File: src/rtl/data_mem_ctrl.sv
// data_mem_ctrl
// Small single-port data memory behind a valid/ready request channel and a
// valid/ready response channel. Each accepted request produces exactly one
// registered response in the following cycle. Loads are sign- or zero-extended
// and stores write only the addressed bytes.
//
// Parameters
//   XLEN   : data width in bits (32 or 64)
//   DEPTH  : number of XLEN-bit words (power of two, >= 2)
//   ADDR_W : byte-address width
//
// Ports
//   clk          : clock, rising edge
//   reset        : asynchronous active-low reset
//   req_valid    : request present
//   req_ready    : controller can take a request (IDLE)
//   req_we       : 1 = store, 0 = load
//   req_size     : 0 byte, 1 half, 2 word, 3 double
//   req_unsigned : load zero-extends when 1, sign-extends when 0
//   req_addr     : byte address
//   req_wdata    : store data, right-aligned
//   rsp_valid    : response present (RESP)
//   rsp_ready    : consumer takes the response
//   rsp_rdata    : load result; 0 for stores and faults
//   rsp_fault    : access faulted
//
// Configuration macro
//   DMEM_ALIGN_CHECK_EN : when defined, misaligned accesses fault; otherwise
//                         the low address bits are cleared to align them.
module data_mem_ctrl #(
    parameter int XLEN   = 64,
    parameter int DEPTH  = 32,
    parameter int ADDR_W = 64
) (
    input  logic              clk,
    input  logic              reset,
    input  logic              req_valid,
    output logic              req_ready,
    input  logic              req_we,
    input  logic [1:0]        req_size,
    input  logic              req_unsigned,
    input  logic [ADDR_W-1:0] req_addr,
    input  logic [XLEN-1:0]   req_wdata,
    output logic              rsp_valid,
    input  logic              rsp_ready,
    output logic [XLEN-1:0]   rsp_rdata,
    output logic              rsp_fault
);

    localparam int NB     = XLEN / 8;
    localparam int OFF_W  = $clog2(NB);
    localparam int IDX_W  = $clog2(DEPTH);
    localparam int HI_LSB = OFF_W + IDX_W;

    typedef enum logic {
        IDLE,
        RESP
    } state_t;

    state_t state;

    logic [XLEN-1:0] mem [DEPTH];

    logic [OFF_W-1:0] raw_off;
    logic [OFF_W-1:0] size_mask;
    logic [OFF_W-1:0] off;
    logic [IDX_W-1:0] idx;
    logic [NB-1:0]    size_be;
    logic [NB-1:0]    byte_en;
    logic             range_fault;
    logic             size_fault;
    logic             align_fault;
    logic             fault;
    logic             accept;
    logic [XLEN-1:0]  word;
    logic [XLEN-1:0]  shifted;
    logic [XLEN-1:0]  load_val;
    logic [XLEN-1:0]  store_data;

    // Address decode, fault detection, byte-lane alignment and load extension.
    // Everything here is sampled into registers at acceptance, so no req_*
    // input ever reaches a rsp_* output combinationally.
    always_comb begin
        raw_off     = req_addr[OFF_W-1:0];
        idx         = req_addr[HI_LSB-1:OFF_W];
        range_fault = |(req_addr >> HI_LSB);
        size_fault  = (req_size == 2'd3) && (XLEN == 32);

        case (req_size)
            2'd0: begin
                size_mask = '0;
                size_be   = NB'(1);
            end
            2'd1: begin
                size_mask = OFF_W'(1);
                size_be   = NB'(3);
            end
            2'd2: begin
                size_mask = OFF_W'(3);
                size_be   = NB'(8'h0F);
            end
            default: begin
                size_mask = OFF_W'(7);
                size_be   = NB'(8'hFF);
            end
        endcase

`ifdef DMEM_ALIGN_CHECK_EN
        align_fault = |(raw_off & size_mask);
        off         = raw_off;
`else
        // Clearing the low size bits turns every access into a naturally
        // aligned one, so it can never straddle a word.
        align_fault = 1'b0;
        off         = raw_off & ~size_mask;
`endif

        fault      = range_fault | size_fault | align_fault;
        accept     = req_valid && req_ready;
        byte_en    = size_be << off;
        word       = mem[idx];
        shifted    = word >> {off, 3'b000};
        store_data = req_wdata << {off, 3'b000};

        load_val = shifted;
        case (req_size)
            2'd0: begin
                if (req_unsigned) load_val = XLEN'(shifted[7:0]);
                else              load_val = XLEN'($signed(shifted[7:0]));
            end
            2'd1: begin
                if (req_unsigned) load_val = XLEN'(shifted[15:0]);
                else              load_val = XLEN'($signed(shifted[15:0]));
            end
            2'd2: begin
                if (req_unsigned) load_val = XLEN'(shifted[31:0]);
                else              load_val = XLEN'($signed(shifted[31:0]));
            end
            default: load_val = shifted;
        endcase
    end

    // Handshake FSM. Response outputs are loaded only on acceptance, so they
    // stay frozen while the consumer stalls in RESP.
    always_ff @(posedge clk or negedge reset) begin
        if (!reset) begin
            state     <= IDLE;
            req_ready <= 1'b1;
            rsp_valid <= 1'b0;
            rsp_rdata <= '0;
            rsp_fault <= 1'b0;
        end else begin
            case (state)
                IDLE: begin
                    if (req_valid) begin
                        state     <= RESP;
                        req_ready <= 1'b0;
                        rsp_valid <= 1'b1;
                        rsp_fault <= fault;
                        rsp_rdata <= (fault || req_we) ? '0 : load_val;
                    end
                end
                RESP: begin
                    if (rsp_ready) begin
                        state     <= IDLE;
                        req_ready <= 1'b1;
                        rsp_valid <= 1'b0;
                    end
                end
                default: begin
                    state     <= IDLE;
                    req_ready <= 1'b1;
                    rsp_valid <= 1'b0;
                end
            endcase
        end
    end

    // Storage. Reset loads word i with the value i. A store writes only its
    // enabled byte lanes and a faulting store is dropped entirely.
    always_ff @(posedge clk or negedge reset) begin
        if (!reset) begin
            for (int i = 0; i < DEPTH; i++) begin
                mem[i] <= XLEN'(i);
            end
        end else if (accept && req_we && !fault) begin
            for (int b = 0; b < NB; b++) begin
                if (byte_en[b]) begin
                    mem[idx][b*8 +: 8] <= store_data[b*8 +: 8];
                end
            end
        end
    end

endmodule

File: config.mk
export PLATFORM = ihp-sg13g2
export DESIGN_NAME = data_mem_ctrl
export DESIGN_NICKNAME = d
export VERILOG_FILES = /design/src/rtl/data_mem_ctrl.sv
export SDC_FILE = /design/constraint.sdc
export NUM_CORES = 2
export LEC_CHECK = 0
export ABC_AREA = 1
export BUFFER_PORTS_ARGS = -buffer_cell sg13g2_buf_4
export CORE_MARGIN = 30
export CORE_UTILIZATION = 45
export DETAILED_ROUTE_END_ITERATION = 8
export PLACE_DENSITY = 0.64
export SLEW_MARGIN = 0
export SYNTH_ARGS = -nofsm -noshare
export SYNTH_HDL_FRONTEND = slang
export SYNTH_SLANG_ARGS = --single-unit
File: constraint.sdc
create_clock -name clk -period 2.1 [get_ports clk]
set_clock_uncertainty 0.2 [all_clocks]
set_input_delay 0.105 -clock clk [delete_from_list [all_inputs] [get_ports clk]]
set_output_delay 0.105 -clock clk [all_outputs]
set_load 0.01 [all_outputs]
==> summary.md <==
| Metric | Value |
|---|---|
| Fillcell total | 21.7k |
| WP buf/inv | 8 |
| Crit path max-delay family | buffers and inverters |
| WL final | 526,000 um |
| CP Capture Point | mem[751] |
| Metal4 GRT Util | 0.0173 |
| DRC | 0 |
| Starting Density | 0.452 |
| Worst slew margin | 0.833 |
| Routed Antenna Nets | 0 |
| Measured slew at the worst slew-check pin | 0.418 ns |
| Global placer's final weighted congestion | 0.552 |
| Maximum clock frequency | 442 MHz |
| CTS Buf Count | 346 |
| Worst skew pair latency | 0.48 ns |
| R2r startpoint | mem[39] |
| Clock transition at path regs | 0.02 ns |
| Startpoint Class | input port |
| Row cnt | 171 |
| Metal2 WL | 243,000 um |
| Top Ports | 203 |
| Gr ovfl total | 0 |
| Top-count cell post-synth | nand2_1 |
| Final #Nets | 13.2k |
| Peak VDD IR | 17.4 mV |
| Share of the clock period used by the worst path | 1.08 |
| Cell taking the most area after synthesis | dfrbpq_1 |
| Netlist cell types | 35 |
| Post-route minimum period | 2.26 ns |
| Worst EP required | 2.23 ns |
| Avg Cell Area, Syn | 17.7 sq um |
| Setup WS pre-CTS | -0.820 ns |
| Outcome | complete, but fails checks |
| Max_cap viols | 0 |
| Cells after DPL | 12.7k |
| N_taps | 0 |
| Area share of xor/xnor cells in the synthesized design | 0 |
| Levels on crit path | 14 |
| CTS tree | built |
| Iter 0 DRT Violations | 7,388 |
| Die ar. | 502,000 sq um |
| Compound-Gate Fraction of Synth Area | 0.168 |
| Area share of and/or/nand/nor cells after synthesis | 0.143 |
| Core Box Area | 419,000 sq um |
| WL Metal3 | 236,000 um |
| Multiplexer area fraction after synthesis | 0.0287 |
| CP max-delay cell | dlygate4sd3_1 |
| Failing checks | max-fanout violations, negative setup slack |
| Fin worst setup slack | -0.160 ns |
| Initial antenna violation count | 8 |
| Commonest cells post-synth | 2,386 x nand2_1, 2,116 x dfrbpq_1, 1,674 x o21ai_1, 938 x a22oi_1, 638 x a21oi_1 |
| Final Max Slew Viols | 0 |
| WL Metal4 | 45,000 um |
| Vias in the first global route | 90.0k |
| Global-route wire length before repair | 746,000 um |
| Leakage power | 13,700 nW |
| GR Util Metal2 | 0.298 |
| DR WL/cell | 40.0 um |
| R2r worst-path depth | 17 |
| Synth top area share | 0.548 |
| Clock Tree Buf Depth | 4 |
| Worst flop-to-flop path endpoint | rsp_rdata[20] |
| Hold Path Class | input port to flop |
| Area Growth Syn to Fin | 21.6% |
| Setup-violating endpoint count in the final report | 241 |
| Largest net degree at the start of global routing | 17 |
| Final non-filler cell total | 13.1k |
| Crit Path Class | input port to flop |
| CP Data Arrival Time | 2.39 ns |
| Critical Path, Cell by Cell | buf_4, dlygate4sd3_1, nor2_2, inv_2, nor2_2, buf_2, buf_1, a21oi_1, dlygate4sd3_1, nand2_1, nand3_1, buf_8, buf_4, o21ai_1 |
| CTS root buffer | buf_16 |
| Cells after synthesis | 10.7k |
| Layer with the highest usage | Metal2 |
| Pwr/cell area | 430 nW/um^2 |
| Synth warn | 1 |
| Port Buf Inserts | 202 |
| Flop2flop setup slack | 0.01 ns |
| Syn Nets | 10.8k |
| Final hold vios | 0 |
| Commonest register cell after synthesis | dfrbpq_1 |
| Synthesized flop and latch total | 2,116 |
| CP max stage delay | 0.43 ns |
| Largest family of logic cells by synthesized area | compound AO/OA/AOI/OAI gates |
| Sequential-to-total area share from yosys stat | 0.548 |
| Post-Syn Area | 189,000 sq um |
| 1st-pass router iterations | 5 |
| H-tree depth | 6 |
| GRT Resource Usage Total | 0.130 |
| Dpl hpwl | 414,000 um |
| Fraction of layout cells with a size suffix above 1 | 0.192 |
| Die width | 709 um |
| Max-fanout violation count | 1 |
| CP Max Fanout | 8 |
| DR vias/cell | 7.03 |
| Unrepaired setup endpoints after global routing | yes |
| Routed vias | 92.2k |
| Crit. Startpoint | req_size[1] |
| Die Ht | 709 um |
| Setup crit end kind | flop |
| Clock sinks | 2,116 |
| Main area contributors after synthesis | dfrbpq_1 55%, nand2_1 9.2%, o21ai_1 8.0%, a22oi_1 5.4%, buf_4 3.9% |
| GRT Metal3 Usage | 0.211 |
through the flow:
step,area [sq um],hold slack [ns],utilization,total power (W),setup TNS [ns]
finish,230000,0.0806,0.550,0.0990,-13.45
global placement,211000,0.0753,0.505,0.0602,-153.61
detailed placement,211000,0.0794,0.505,0.0602,-195.59
floorplan,189000,0.00201,-,0.0571,0
global route,230000,0.0200,0.550,0.101,-6.54
CTS,230000,0.00171,0.549,0.0987,0
how the worst min path moves through the flow:
stage / from / to / slack (ns) / cells after the start
2_1_floorplan: reset / mem[0] / 0.002 / 0
3_3_place_gp: mem[207] / mem[207] / 0.08 / 2
3_5_place_dp: mem[1304] / mem[1304] / 0.08 / 2
4_1_cts: req_wdata[20] / mem[1964] / 0.002 / 8
5_1_grt: req_wdata[37] / mem[1965] / 0.02 / 8
6_report: req_wdata[49] / mem[1265] / 0.08 / 7
power breakdown:
group / internal (W) / switching (W)
logic: 0.00214 / 0.00336
registers: 0.0545 / 0.00000461
clock network: 0.0258 / 0.0131
total: 0.0825 / 0.0165
logic make-up after synthesis:
| logic type | count (synthesis) |
|---|---|
| buffers and inverters | 1446 |
| AO/OA/AOI/OAI | 3304 |
| flip-flops | 2116 |
| multiplexers | 299 |
| AND/OR/NAND/NOR | 3530 |
area by class of cell:
| class | instances | area [sq um] | share of cell area |
|---|---|---|---|
| inverters | 240 | 1380 | 0.00598 |
| clock inverters | 1 | 10.9 | 0.0000473 |
| diodes | 1 | 5.44 | 0.0000236 |
| clock buffers | 373 | 16900 | 0.0735 |
| repair buffers | 3263 | 43600 | 0.189 |
| flip-flops and latches | 2116 | 104000 | 0.450 |
| multi-input cells | 7133 | 64700 | 0.281 |
worst register-to-register path, delay by kind of cell (launching register included):
family	cells	stage delay, ns
simple gates	13	1.22
buf+inv	3	0.28
flops	1	0.19
compound gates	1	0.07
flip-flops by register name, indices dropped and copies added, names as in the netlist:
signal / flops
mem: 2048
rsp_rdata: 64
req_ready: 1
rsp_fault: 1
rsp_valid: 1
state: 1
cell usage in the layout (no fill, tap or decap), types with 3 or more instances in the layout:
master	instances
a221oi_1	13
buf_1	1230
a21oi_2	21
inv_4	5
dfrbpq_2	11
a21oi_1	629
nor3_1	25
nor2_1	581
nand4_1	47
inv_2	20
mux2_1	299
nand2b_1	45
buf_4	849
o21ai_1	1674
or4_1	3
buf_2	439
nor2_2	49
dfrbpq_1	2105
a21o_1	29
nand2_1	2376
nor2b_1	128
buf_8	607
nand3b_1	7
nand2_2	59
nor3_2	6
a22oi_1	938
nor4_1	32
dlygate4sd3_1	76
nor2b_2	10
nand3_1	108
and2_1	39
buf_16	434
inv_1	215
nor4_2	13
what timing repair did:
action | 4_1_cts | 5_1_grt
gates cloned | 0 | 0
setup endpoints to repair | 56 | 362
endpoints found under the hold margin | 1070 | 15
setup buffers | 10 | 7
hold buffers | 77 | 4
pin swaps | 8 | 60
gates resized for setup | 13 | 92
layer usage:
| metal | vias up | part of all wire |
|---|---|---|
| Metal5 | - | 0.0034 |
| Metal4 | 152 | 0.086 |
| Metal3 | 4323 | 0.45 |
| Metal2 | 44700 | 0.46 |
| Metal1 | 43000 | - |
No activity file was read; power rests on OpenSTA's default activity.
